Note: the PDK is modified. The flow below ran on IHP SG13G2 with a modified .lib file, in which the cells' delays, pin capacitances and power were randomly rescaled. The results are therefore not those of the original IHP SG13G2. The other PDK files (.lef, .gds, wire RC) are unchanged.

==> config.mk <==
export PLATFORM = ihp-sg13g2
export DESIGN_NAME = multi_port_framing_ctrl
export DESIGN_NICKNAME = d
export VERILOG_FILES = /design/src/rtl/multi_port_framing_ctrl.sv
export SDC_FILE = /design/constraint.sdc
export NUM_CORES = 1
export LEC_CHECK = 0
export BUFFER_PORTS_ARGS = -buffer_cell sg13g2_buf_2
export CORE_ASPECT_RATIO = 1.25
export CORE_UTILIZATION = 65
export CTS_BUF_LIST = sg13g2_buf_8
export CTS_CLUSTER_DIAMETER = 120
export DETAILED_ROUTE_END_ITERATION = 8
export LIB_FILES = /design/modified/sg13g2_stdcell_typ_1p20V_25C.lib
export PLACE_DENSITY_LB_ADDON = 0.1
export RECOVER_POWER = 100
export SLEW_MARGIN = 20
export SYNTH_ARGS = -nofsm -noshare
export SYNTH_HDL_FRONTEND = slang
export SYNTH_SLANG_ARGS = --single-unit
export TNS_END_PERCENT = 10
==> constraint.sdc <==
create_clock -name clk -period 4.6 [get_ports clk]
set_clock_uncertainty 0.2 [all_clocks]
set_input_delay 0.69 -clock clk [delete_from_list [all_inputs] [get_ports clk]]
set_output_delay 0.69 -clock clk [all_outputs]
set_load 0.01 [all_outputs]
==> src/rtl/multi_port_framing_ctrl.sv <==
// Multi-port packet framing controller: one independent framing FSM per
// ingress port, with error detection/coding, saturating per-port error
// counters and packet-boundary-only enable updates.

// Single-port framing engine, replicated once per port by the top level.
module framing_port #(
  parameter int LEN_W = 16,
  parameter int CNT_W = 8
) (
  input  logic             clk,
  input  logic             reset,
  input  logic             cfg_enable,
  input  logic [LEN_W-1:0] max_len,
  input  logic             cnt_clr,
  input  logic             val,
  input  logic             sop,
  input  logic             eop,
  output logic             enable,
  output logic             error,
  output logic [1:0]       err_code,
  output logic [CNT_W-1:0] err_cnt
);

  typedef enum logic [1:0] {
    IDLE   = 2'd0,
    IN_PKT = 2'd1,
    ERROR  = 2'd2
  } state_t;

  localparam logic [1:0] CODE_NONE       = 2'd0;
  localparam logic [1:0] CODE_EOP_NO_SOP = 2'd1;
  localparam logic [1:0] CODE_SOP_IN_PKT = 2'd2;
  localparam logic [1:0] CODE_TOO_LONG   = 2'd3;

  localparam logic [CNT_W-1:0] CNT_MAX = {CNT_W{1'b1}};

  state_t           state, state_nxt;
  logic [LEN_W-1:0] len, len_nxt, len_inc;
  logic [1:0]       code_nxt;
  logic             s, e;

  assign s = val & sop;
  assign e = val & eop;

  // Beat count saturates so very long packets never wrap back under the limit.
  assign len_inc = (&len) ? len : len + LEN_W'(1);

  // Next-state, next-length and error-code decode.
  always_comb begin
    state_nxt = state;
    len_nxt   = len;
    code_nxt  = CODE_NONE;
    unique case (state)
      IDLE: begin
        len_nxt = '0;
        if (s && !e) begin
          state_nxt = IN_PKT;
          len_nxt   = LEN_W'(1);
        end else if (!s && e) begin
          state_nxt = ERROR;
          code_nxt  = CODE_EOP_NO_SOP;
        end
      end
      IN_PKT: begin
        if (val) begin
          len_nxt = len_inc;
          if (s) begin
            // A new sop mid-packet outranks the length check.
            state_nxt = ERROR;
            code_nxt  = CODE_SOP_IN_PKT;
            len_nxt   = '0;
          end else if ((max_len != '0) && (len_inc > max_len)) begin
            // Over length even if this beat also carries eop.
            state_nxt = ERROR;
            code_nxt  = CODE_TOO_LONG;
            len_nxt   = '0;
          end else if (e) begin
            state_nxt = IDLE;
            len_nxt   = '0;
          end
        end
      end
      ERROR: begin
        // Whatever arrives during the error cycle is dropped.
        state_nxt = IDLE;
        len_nxt   = '0;
      end
      default: begin
        state_nxt = IDLE;
        len_nxt   = '0;
      end
    endcase
  end

  // FSM state, beat length and registered error code.
  always_ff @(posedge clk or posedge reset) begin
    if (reset) begin
      state    <= IDLE;
      len      <= '0;
      err_code <= CODE_NONE;
    end else begin
      state    <= state_nxt;
      len      <= len_nxt;
      err_code <= code_nxt;
    end
  end

  assign error = (state == ERROR);

  // Enable only picks up new config when the port is (or returns to) idle.
  always_ff @(posedge clk or posedge reset) begin
    if (reset)                  enable <= 1'b0;
    else if (state_nxt == IDLE) enable <= cfg_enable;
  end

  // Saturating error counter; a clear coincident with a new error keeps it.
  always_ff @(posedge clk or posedge reset) begin
    if (reset)
      err_cnt <= '0;
    else if (cnt_clr)
      err_cnt <= (state_nxt == ERROR) ? CNT_W'(1) : '0;
    else if ((state_nxt == ERROR) && (err_cnt != CNT_MAX))
      err_cnt <= err_cnt + CNT_W'(1);
  end

endmodule

// Top level: array of per-port engines sharing only cfg_max_len.
module multi_port_framing_ctrl #(
  parameter int NUM_PORTS = 4,
  parameter int LEN_W     = 16,
  parameter int CNT_W     = 8
) (
  input  logic                       clk,
  input  logic                       reset,
  input  logic [NUM_PORTS-1:0]       cfg_port_enable,
  input  logic [LEN_W-1:0]           cfg_max_len,
  input  logic [NUM_PORTS-1:0]       cnt_clr,
  input  logic [NUM_PORTS-1:0]       val,
  input  logic [NUM_PORTS-1:0]       sop,
  input  logic [NUM_PORTS-1:0]       eop,
  output logic [NUM_PORTS-1:0]       enable,
  output logic [NUM_PORTS-1:0]       error,
  output logic [2*NUM_PORTS-1:0]     err_code,
  output logic [CNT_W*NUM_PORTS-1:0] err_cnt
);

  for (genvar p = 0; p < NUM_PORTS; p++) begin : g_port
    framing_port #(
      .LEN_W (LEN_W),
      .CNT_W (CNT_W)
    ) u_port (
      .clk        (clk),
      .reset      (reset),
      .cfg_enable (cfg_port_enable[p]),
      .max_len    (cfg_max_len),
      .cnt_clr    (cnt_clr[p]),
      .val        (val[p]),
      .sop        (sop[p]),
      .eop        (eop[p]),
      .enable     (enable[p]),
      .error      (error[p]),
      .err_code   (err_code[2*p +: 2]),
      .err_cnt    (err_cnt[CNT_W*p +: CNT_W])
    );
  end

endmodule

==> ihp-sg13g2_excerpts/config.mk <==
# Excerpt of ihp-sg13g2/config.mk
# The design's config.mk overrides what is set with ?=.
export DONT_USE_CELLS += \
sg13g2_lgcp_1 \
sg13g2_sighold \
sg13g2_slgcp_1 \
sg13g2_dfrbp_2
export CORE_MARGIN ?= 17.5
export PLACE_DENSITY ?= 0.65
export MIN_ROUTING_LAYER    ?= Metal2
export MAX_ROUTING_LAYER    ?= Metal5
==> ihp-sg13g2_excerpts/tech.lef <==
# Excerpt of ihp-sg13g2/lef/sg13g2_tech.lef
LAYER Metal1
  TYPE ROUTING ;
  DIRECTION HORIZONTAL ;
  PITCH 0.42 ;
  WIDTH 0.16 ;
END Metal1
LAYER Metal2
  TYPE ROUTING ;
  DIRECTION VERTICAL ;
  PITCH 0.48 ;
  WIDTH 0.20 ;
END Metal2
LAYER Metal3
  TYPE ROUTING ;
  DIRECTION HORIZONTAL ;
  PITCH 0.42 ;
  WIDTH 0.20 ;
END Metal3
LAYER Metal4
  TYPE ROUTING ;
  DIRECTION VERTICAL ;
  PITCH 0.48 ;
  WIDTH 0.20 ;
END Metal4
LAYER Metal5
  TYPE ROUTING ;
  DIRECTION HORIZONTAL ;
  PITCH 0.42 ;
  WIDTH 0.20 ;
END Metal5
# Excerpt of ihp-sg13g2/lef/sg13g2_stdcell.lef
SITE CoreSite
  CLASS CORE ;
  SIZE 0.48 BY 3.78 ;
END CoreSite
==> ihp-sg13g2_excerpts/setRC.tcl <==
# Excerpt of ihp-sg13g2/setRC.tcl
# Resistance in kohm and capacitance in pF, per um of wire. Final timing uses extracted values instead.
set_layer_rc -layer Metal2 -resistance 2.53519E-03 -capacitance 1.69121E-04
set_layer_rc -layer Metal3 -resistance 1.54329E-03 -capacitance 1.82832E-04
set_layer_rc -layer Metal4 -resistance 6.31424E-04 -capacitance 1.66454E-04
set_layer_rc -layer Metal5 -resistance 6.84051E-04 -capacitance 8.57431E-05
set_wire_rc -signal -resistance 2.07259E-03 -capacitance 1.73072E-04
set_wire_rc -clock -resistance 2.48603E-03 -capacitance 1.44812E-04
==> ihp-sg13g2_excerpts/modified/cells.lib <==
/* Modified .lib (not the original IHP SG13G2 values) */
/* Excerpt of the modified library that the flow read. It holds, for a selection of cell families,
   the type with the most instances after synthesis. Some cells of the worst setup path after
   synthesis are included. Delay tables are given for some arcs of that path, cut to the rows and
   columns near its slews and loads. Where several tables fit an arc's edges, the slowest sets its
   delay; tables that set no delay on this path are left out. The other tables are samples, cut to
   their first index points. Everything else is left out. */
/* /design/modified/sg13g2_stdcell_typ_1p20V_25C.lib (modified) */
library (sg13g2_stdcell_typ_1p20V_25C) {
  delay_model : table_lookup;
  capacitive_load_unit (1,pf);
  leakage_power_unit : "1pW";
  time_unit : "1ns";
  voltage_unit : "1V";
  nom_voltage : 1.2;
  power_lut_template (POWER_7x7ds1) {
    variable_1 : input_transition_time;
    variable_2 : total_output_net_capacitance;
  }
  lu_table_template (TIMING_DELAY_7x7ds1) {
    variable_1 : input_net_transition;
    variable_2 : total_output_net_capacitance;
  }
  power_lut_template (passive_POWER_7x1ds1) {
    variable_1 : input_transition_time;
  }
  cell (sg13g2_a21oi_1) {
    area : 9.072;
    cell_leakage_power : 250.705;
    pin (Y) {
      direction : "output";
      function : "!((A1*A2)+B1)";
      max_capacitance : 0.3;
      internal_power () {
        related_pin : "B1";
        rise_power (POWER_7x7ds1) {
          index_1 ("0.0186, 0.0966");
          index_2 ("0.001, 0.0234");
          values ( \
            "0.00238116, 0.00285625", \
            "0.00231805, 0.00259201" \
          );
        }
      }
    }
    pin (A1) {
      direction : "input";
      capacitance : 0.00316462;
    }
    pin (A2) {
      direction : "input";
      capacitance : 0.00320196;
    }
    pin (B1) {
      direction : "input";
      capacitance : 0.0030222;
    }
  }
  cell (sg13g2_a221oi_1) {
    area : 14.5152;
    pin (Y) {
      direction : "output";
      function : "!((A1*A2)+(B1*B2)+C1)";
      max_capacitance : 0.3;
      timing () {
        related_pin : "A1";
        timing_sense : negative_unate;
        timing_type : combinational;
        when : "(A2 * B1 * !B2 * !C1)";
        cell_rise (TIMING_DELAY_7x7ds1) {
          index_1 ("0.0186, 0.0966");
          index_2 ("0.001, 0.0234");
          values ( \
            "0.0565987, 0.162896", \
            "0.0716226, 0.179034" \
          );
        }
      }
    }
    pin (A1) {
      direction : "input";
      capacitance : 0.00311488;
    }
    pin (A2) {
      direction : "input";
      capacitance : 0.00315259;
    }
    pin (B1) {
      direction : "input";
      capacitance : 0.00307076;
    }
    pin (B2) {
      direction : "input";
      capacitance : 0.00317162;
    }
    pin (C1) {
      direction : "input";
      capacitance : 0.0029987;
    }
  }
  cell (sg13g2_and2_1) {
    area : 9.072;
    cell_leakage_power : 266.963;
    pin (X) {
      direction : "output";
      function : "(A*B)";
      max_capacitance : 0.3;
      timing () {
        related_pin : "A";
        timing_sense : positive_unate;
        timing_type : combinational;
        cell_rise (TIMING_DELAY_7x7ds1) {
          index_1 ("0.0186, 0.0966");
          index_2 ("0.001, 0.0234");
          values ( \
            "0.0477342, 0.097259", \
            "0.0709108, 0.121136" \
          );
        }
      }
    }
    pin (A) {
      direction : "input";
      capacitance : 0.00233916;
    }
    pin (B) {
      direction : "input";
      capacitance : 0.00233323;
    }
  }
  cell (sg13g2_buf_1) {
    area : 7.2576;
    cell_leakage_power : 258.142;
    pin (X) {
      direction : "output";
      function : "A";
      max_capacitance : 0.3;
      timing () {
        related_pin : "A";
        timing_sense : positive_unate;
        timing_type : combinational;
        cell_rise (TIMING_DELAY_7x7ds1) {
          index_1 ("0.0186, 0.0966");
          index_2 ("0.0234, 0.039");
          values ( \
            "0.0807205, 0.111224", \
            "0.10446, 0.135012" \
          );
        }
      }
    }
    pin (A) {
      direction : "input";
      capacitance : 0.00219549;
    }
  }
  cell (sg13g2_dfrbpq_1) {
    area : 48.9888;
    cell_leakage_power : 883.193;
    pin (Q) {
      direction : "output";
      function : "IQ";
      max_capacitance : 0.3;
      timing () {
        related_pin : "CLK";
        timing_sense : non_unate;
        timing_type : rising_edge;
        cell_rise (TIMING_DELAY_7x7ds1) {
          index_1 ("0.0186, 0.0966");
          index_2 ("0.001, 0.0234, 0.039");
          values ( \
            "0.078156, 0.110778, 0.132436", \
            "0.0969415, 0.129851, 0.151567" \
          );
        }
      }
    }
    pin (CLK) {
      direction : "input";
      capacitance : 0.00304665;
      internal_power () {
        rise_power (passive_POWER_7x1ds1) {
          index_1 ("0.0186, 0.0966");
          values ( \
            "0.0149132, 0.0143917" \
          );
        }
      }
    }
    pin (D) {
      direction : "input";
      capacitance : 0.00156158;
    }
    pin (RESET_B) {
      direction : "input";
      capacitance : 0.00559533;
    }
    ff (IQ,IQN) {
      clear : "RESET_B'";
      clocked_on : "CLK";
      next_state : "D";
    }
  }
  cell (sg13g2_inv_1) {
    area : 5.4432;
    cell_leakage_power : 120.336;
    pin (Y) {
      direction : "output";
      function : "!(A)";
      max_capacitance : 0.3;
      timing () {
        related_pin : "A";
        timing_sense : negative_unate;
        timing_type : combinational;
        cell_rise (TIMING_DELAY_7x7ds1) {
          index_1 ("0.0186, 0.0966");
          index_2 ("0.001, 0.0234");
          values ( \
            "0.0125445, 0.0517871", \
            "0.0242984, 0.0777012" \
          );
        }
      }
    }
    pin (A) {
      direction : "input";
      capacitance : 0.00249468;
    }
  }
  cell (sg13g2_mux2_1) {
    area : 18.144;
    cell_leakage_power : 495.141;
    pin (X) {
      direction : "output";
      function : "(!S*A0)+(S*A1)";
      max_capacitance : 0.3;
      timing () {
        related_pin : "S";
        timing_sense : negative_unate;
        timing_type : combinational;
        when : "(A0 * !A1)";
        cell_rise (TIMING_DELAY_7x7ds1) {
          index_1 ("0.0186, 0.0966, 0.174");
          index_2 ("0.001, 0.0234");
          values ( \
            "0.0774265, 0.123819", \
            "0.0997382, 0.1462", \
            "0.113614, 0.160058" \
          );
        }
      }
    }
    pin (A0) {
      direction : "input";
      capacitance : 0.00314202;
    }
    pin (A1) {
      direction : "input";
      capacitance : 0.00325961;
    }
    pin (S) {
      direction : "input";
      capacitance : 0.00570685;
    }
  }
  cell (sg13g2_nand2_1) {
    area : 7.2576;
    cell_leakage_power : 186.052;
    pin (Y) {
      direction : "output";
      function : "!(A*B)";
      max_capacitance : 0.3;
    }
    pin (A) {
      direction : "input";
      capacitance : 0.00268391;
    }
    pin (B) {
      direction : "input";
      capacitance : 0.00276965;
    }
  }
  cell (sg13g2_nand4_1) {
    area : 10.8864;
    pin (Y) {
      direction : "output";
      function : "!(A*B*C*D)";
      max_capacitance : 0.3;
      timing () {
        related_pin : "C";
        timing_sense : negative_unate;
        timing_type : combinational;
        cell_fall (TIMING_DELAY_7x7ds1) {
          index_1 ("0.0186, 0.0966");
          index_2 ("0.001, 0.0234, 0.039");
          values ( \
            "0.0506814, 0.164553, 0.242957", \
            "0.0670976, 0.183745, 0.262417" \
          );
        }
      }
    }
    pin (A) {
      direction : "input";
      capacitance : 0.00267006;
    }
    pin (B) {
      direction : "input";
      capacitance : 0.00279962;
    }
    pin (C) {
      direction : "input";
      capacitance : 0.00281704;
    }
    pin (D) {
      direction : "input";
      capacitance : 0.00278939;
    }
  }
  cell (sg13g2_nor2_1) {
    area : 7.2576;
    cell_leakage_power : 218.918;
    pin (Y) {
      direction : "output";
      function : "!(A+B)";
      max_capacitance : 0.3;
    }
    pin (A) {
      direction : "input";
      capacitance : 0.00282783;
    }
    pin (B) {
      direction : "input";
      capacitance : 0.00271473;
    }
  }
  cell (sg13g2_nor4_1) {
    area : 10.8864;
    pin (Y) {
      direction : "output";
      function : "!(A+B+C+D)";
      max_capacitance : 0.3;
      timing () {
        related_pin : "D";
        timing_sense : negative_unate;
        timing_type : combinational;
        cell_fall (TIMING_DELAY_7x7ds1) {
          index_1 ("0.0186, 0.0966");
          index_2 ("0.001, 0.0234");
          values ( \
            "0.019599, 0.0590852", \
            "0.03938, 0.0951204" \
          );
        }
      }
    }
    pin (A) {
      direction : "input";
      capacitance : 0.00277768;
    }
    pin (B) {
      direction : "input";
      capacitance : 0.00279279;
    }
    pin (C) {
      direction : "input";
      capacitance : 0.00276427;
    }
    pin (D) {
      direction : "input";
      capacitance : 0.00263431;
    }
  }
  cell (sg13g2_o21ai_1) {
    area : 9.072;
    cell_leakage_power : 325.465;
    pin (Y) {
      direction : "output";
      function : "!((A1+A2)*B1)";
      max_capacitance : 0.3;
      timing () {
        related_pin : "B1";
        timing_sense : negative_unate;
        timing_type : combinational;
        when : "(!A1 * A2)";
        cell_rise (TIMING_DELAY_7x7ds1) {
          index_1 ("0.0186, 0.0966");
          index_2 ("0.001, 0.0234, 0.039");
          values ( \
            "0.0146783, 0.0581633, 0.0874446", \
            "0.0279955, 0.0824634, 0.112381" \
          );
        }
      }
      internal_power () {
        related_pin : "B1";
        rise_power (POWER_7x7ds1) {
          index_1 ("0.0186, 0.0966");
          index_2 ("0.001, 0.0234");
          values ( \
            "0.00267552, 0.00348686", \
            "0.00243322, 0.00311398" \
          );
        }
      }
    }
    pin (A1) {
      direction : "input";
      capacitance : 0.00364127;
    }
    pin (A2) {
      direction : "input";
      capacitance : 0.00360785;
    }
    pin (B1) {
      direction : "input";
      capacitance : 0.0034664;
    }
  }
  cell (sg13g2_or2_1) {
    area : 9.072;
    cell_leakage_power : 198.768;
    pin (X) {
      direction : "output";
      function : "(A+B)";
      max_capacitance : 0.3;
      timing () {
        related_pin : "B";
        timing_sense : positive_unate;
        timing_type : combinational;
        cell_fall (TIMING_DELAY_7x7ds1) {
          index_1 ("0.0186, 0.0966");
          index_2 ("0.001, 0.0234");
          values ( \
            "0.0670927, 0.11762", \
            "0.0920221, 0.143224" \
          );
        }
      }
    }
    pin (A) {
      direction : "input";
      capacitance : 0.00269094;
    }
    pin (B) {
      direction : "input";
      capacitance : 0.00250386;
    }
  }
  cell (sg13g2_xnor2_1) {
    area : 14.5152;
    cell_leakage_power : 294.098;
    pin (Y) {
      direction : "output";
      function : "!(A^B)";
      max_capacitance : 0.3;
      timing () {
        related_pin : "A";
        timing_sense : non_unate;
        timing_type : combinational;
        cell_rise (TIMING_DELAY_7x7ds1) {
          index_1 ("0.0186, 0.0966, 0.174");
          index_2 ("0.001, 0.0234, 0.039");
          values ( \
            "0.0359014, 0.123034, 0.182389", \
            "0.0540789, 0.144265, 0.20386", \
            "0.0653712, 0.162602, 0.222712" \
          );
        }
      }
    }
    pin (A) {
      direction : "input";
      capacitance : 0.00466609;
    }
    pin (B) {
      direction : "input";
      capacitance : 0.0042233;
    }
  }
}
The following results are with the modified .lib, not the original.
# The excerpt's cells in the synthesized netlist
[synth_cell_usage]
columns = ["cell", "n", "area_um2"]
rows = [
  ["a21oi_1", 149, 1351.7],
  ["o21ai_1", 141, 1279.2],
  ["nor2_1", 137, 994.3],
  ["nand2_1", 130, 943.5],
  ["dfrbpq_1", 116, 5682.7],
  ["buf_1", 114, 827.4],
  ["inv_1", 86, 468.1],
  ["a221oi_1", 54, 783.8],
  ["nand4_1", 51, 555.2],
  ["and2_1", 42, 381.0],
  ["mux2_1", 33, 598.8],
  ["xnor2_1", 32, 464.5],
  ["nor4_1", 30, 326.6],
  ["or2_1", 19, 172.4],
  ["types not in the excerpt (20)", 476, 5387.0],
  ["all cells", 1610, 20216.1],
]

# Cell delays on the worst setup path before layout
# No wires, ideal clock.
[synth_launch]
path_kind = "in2reg"
port_arrival_ns = 0.6900
[synth_path_arcs]
columns = ["cell", "pins", "edge_in_out", "in_slew_ns", "fanout", "output_load_pF", "cell_delay_ns", "t_out_ns"]
rows = [
  ["buf_1", "A -> X", "rise -> rise", 0.0000, 10, 0.0276, 0.0832, 0.7732],
  ["buf_1", "A -> X", "rise -> rise", 0.0843, 10, 0.0312, 0.1160, 0.8892],
  ["nand3_1", "C -> Y", "rise -> fall", 0.0948, 1, 0.0034, 0.0622, 0.9514],
  ["o21ai_1", "B1 -> Y", "fall -> rise", 0.0386, 1, 0.0027, 0.0216, 0.9730],
  ["nor4_1", "D -> Y", "rise -> fall", 0.0403, 1, 0.0027, 0.0284, 1.0015],
  ["or4_1", "B -> X", "fall -> fall", 0.0252, 2, 0.0052, 0.1560, 1.1575],
  ["or2_1", "B -> X", "fall -> fall", 0.0384, 1, 0.0031, 0.0783, 1.2358],
  ["a221oi_1", "A1 -> Y", "fall -> rise", 0.0224, 1, 0.0036, 0.0695, 1.3053],
  ["o21ai_1", "B1 -> Y", "rise -> fall", 0.0606, 4, 0.0105, 0.0482, 1.3535],
  ["a221oi_1", "B2 -> Y", "fall -> rise", 0.0448, 1, 0.0026, 0.0695, 1.4230],
  ["buf_2", "A -> X", "rise -> rise", 0.0547, 5, 0.0187, 0.0705, 1.4935],
  ["nand4_1", "C -> Y", "rise -> fall", 0.0353, 1, 0.0056, 0.0780, 1.5715],
  ["mux2_1", "S -> X", "fall -> rise", 0.0663, 1, 0.0016, 0.0922, 1.6637],
]
[synth_capture]
arrival_ns = 1.6637
required_ns = 4.3424
slack_ns = 2.6787

The following results are with the modified .lib, not the original.
==> qor.yml <==
run_status:
  status: "finished with violations"
  violations: "fanout limit"
global_route:
  grt_max_degree: 17
  grt.total_usage: 0.1431
  antenna_found_initial: 0
  gr-total-overflow: 0
  first_global_vias: 11568
  grt_pass1_wl_um: 76510
job:
  cap_viol_max_count: 0
timing:
  worst-slew-pin-transition_ns: 0.4838
  max_freq_mhz: 403.0
  setup_viol: 0
  slew_violations: 0
  setup_slack_ns: 2.119
  finalCritPeriodShare: 0.5394
  fin_crit_ns: 2.481
  finalHoldWorstSlack_ns: 0.002198
  relSlewSlack: 0.8071
  rsz0062_at_grt: "no"
  hold_viol_final: 0
  finalSetupTns_ns: 0
  fanout_violations: 1
clocking:
  htree_levels: 5
  cts_made_buffers: 49
  clk_pin_slew_worst_paths_ns: 0.02
  cts.sinks: 116
  cts-root-buf: "buf_8"
  clock_path_buffers: 3
  cts_tree: "done"
  clock_latency_ns: 0.21
placed_design:
  placed_cell_area_um2: 20120
  place_ws_ns: 2.190
  gp_routability_congestion: 0.5249
  detailed_place_hpwl_um: 35860
  place.detailed.instances: 1642
  place.port_buffers: 85
pwr:
  p_leak_nw: 1187
  power_density_nw_per_um2: 181.4
  power_mw: 4.022
  vdd_drop_max_uv: 8416
drt:
  drc_errors: 0
  drtIter0Drc: 1181
  dr_wl_metal4_um: 5305
  metal2Wirelength_um: 23630
  top_layer_used: "Metal5"
  wl_metal3_um: 19510
  num_vias: 12684
  dr.pass1.iters: 5
  via_per_inst: 7.199
  wl_per_cell_um: 27.53
  routed_wl_um: 48510
  ant_nets: 0
logic_synthesis:
  yosysWarnings: 1
  synth.largest_area_cell: "dfrbpq_1"
  netlist_area_um2: 20220
  synth.area.top_cells: "dfrbpq_1 (28%), a21oi_1 (6.7%), o21ai_1 (6.3%)"
  synth-seq-cells: 116
  yosysSeqAreaShare: 0.2811
  yosysTopAreaCellShare: 0.2811
  syn_area_per_cell_um2: 12.56
  synth_cells: 1610
  syn_nets: 1648
  synth.distinct_cells: 34
critical_path:
  cp-end-kind: "flip-flop"
  critPathRequiredTime_ns: 4.54
  crit_arrival_ns: 2.42
  cp-start-kind: "flip-flop"
  crit_type: "reg -> reg"
  crit_family: "simple AND/OR/NAND/NOR gates"
  crit_buf_inv: 4
  cp_common_cell: "buf_1"
  path_cells: "nand4_1 > buf_1 > nor3_1 > and3_1 > o21ai_1 > nor4_1 > nand4_1 > nand2_1 > a21oi_1 > nor4_1 > buf_1 > buf_1 > buf_1 > a21oi_1 > nor2_1"
  path_max_fanout: 8
  cpPeakStageDelay_ns: 0.32
  slowest_stage: "nor4_1"
floorplanning:
  coreArea_um2: 30350
  placementRows: 51
  boundaryPins: 86
  fp.dieW_um: 192.7
  n_tap_cell: 0
  die_height_um: 232.2
  dieArea_um2: 44750
  start_util: 0.6661
final_layout:
  syn_to_final_growth_pct: 9.629
  final_core_util: 0.7303
  final_cell_count_no_fill: 1762
  drive_above_1_share: 0.05448
  diodes: 0
  nets: 1790
  final_area_um2: 22160
worst_hold_path:
  hp-class: "reg -> reg"
what timing repair did:
item	CTS	global route
setup buffers	0	0
hold buffers	59	0
endpoints found under the hold margin	59	0
gates resized for setup	0	0
sequential cells by signal (all words and copies together) (netlist names):
| name | cells |
|---|---|
| g_port.u_port.err_code | 8 |
| g_port.u_port.err_cnt | 32 |
| g_port.u_port.state | 8 |
| g_port.u_port.enable | 4 |
| g_port.u_port.len | 64 |
cells by family (layout without fill, tap and decap cells):
kind of cell              Yosys count  in the layout  share of synthesized area
AOI/OAI and AO/OA                 433            433                     0.2207
and+or+nand+nor                   708            708                     0.3240
DFF                               116            116                     0.2811
muxes                              33             33                    0.02962
buffers and inverters             283            435                     0.1180
xor gates and xnor gates           37             37                    0.02657
cells in the mapped netlist:
cell type  count
a21o_1        40
a21oi_1      149
a21oi_2        2
a221oi_1      54
a22oi_1       47
and2_1        42
and3_1        21
and4_1        24
buf_1        114
buf_2         46
buf_4         22
buf_8         15
dfrbpq_1     116
inv_1         86
mux2_1        33
nand2_1      130
nand2_2        3
nand2b_1      49
nand3_1       63
nand3b_1      10
nand4_1       51
nor2_1       137
nor2b_1       50
nor2b_2        1
nor3_1        47
nor3_2         5
nor4_1        30
nor4_2         7
o21ai_1      141
or2_1         19
or3_1          9
or4_1         10
xnor2_1       32
xor2_1         5
worst register-to-register path, stage delays in order (launching register included):
cell and delay (ns):
dfrbpq_1 0.13, nand4_1 0.17, buf_1 0.13, nor3_1 0.31
and3_1 0.14, o21ai_1 0.05, nor4_1 0.23, nand4_1 0.13
nand2_1 0.04, a21oi_1 0.05, nor4_1 0.32, buf_1 0.18
buf_1 0.12, buf_1 0.13, a21oi_1 0.05, nor2_1 0.05
worst paths after layout:
| kind | startpoint | to | slack [ns] | cells after the start |
|---|---|---|---|---|
| min reg2reg | g_port[1].u_port.err_cnt[7]$_DFFE_PP0P_ | g_port[1].u_port.err_cnt[7]$_DFFE_PP0P_ | 0.002 | 3 |
| max | g_port[1].u_port.len[3]$_DFFE_PP0P_ | g_port[1].u_port.len[15]$_DFFE_PP0P_ | 2.12 | 15 |
| max reg2reg | g_port[1].u_port.len[3]$_DFFE_PP0P_ | g_port[1].u_port.len[15]$_DFFE_PP0P_ | 2.12 | 15 |
| min | g_port[1].u_port.err_cnt[7]$_DFFE_PP0P_ | g_port[1].u_port.err_cnt[7]$_DFFE_PP0P_ | 0.002 | 3 |
| max in group asynchronous | reset | g_port[1].u_port.len[15]$_DFFE_PP0P_ | 3.06 | 6 |
| min in group asynchronous | reset | g_port[0].u_port.err_cnt[3]$_DFFE_PP0P_ | 0.48 | 2 |
where the power goes:
part,internal [mW],switching (mW)
Sequential,1.94,0.0334
Combinational,0.236,0.247
Clock,1.17,0.399
layout by cell type (no fill, tap or decap), drive strengths merged:
cell,Yosys,layout
and4,24,24
or2,19,19
and2,42,42
and3,21,21
nor2,137,137
a221oi,54,54
nor4,37,37
a21o,40,40
o21ai,141,141
inv,86,98
nand3,63,63
nor2b,51,51
a22oi,47,47
xor2,5,5
xnor2,32,32
nand2b,49,49
a21oi,151,151
dfrbpq,116,116
nor3,52,52
nand3b,10,10
nand4,51,51
nand2,133,133
dlygate4sd3,0,59
buf,197,278
or3,9,9
mux2,33,33
or4,10,10
per-layer routing:
metal,global-route usage,up-vias
Metal3,0.2007,805
Metal4,0.01604,4
Metal5,0,-
Metal2,0.3728,5835
Metal1,-,6040
cell type report:
type                       count  area (um^2)
multi-input combinational   1211        12100
inverter                      86        468.1
clock inverter                12        65.32
fill                        1500         8187
sequential                   116         5683
clock buffer                  49         1156
timing repair buffer         288         2689
Note: power is estimated with default switching activity, not from simulation.
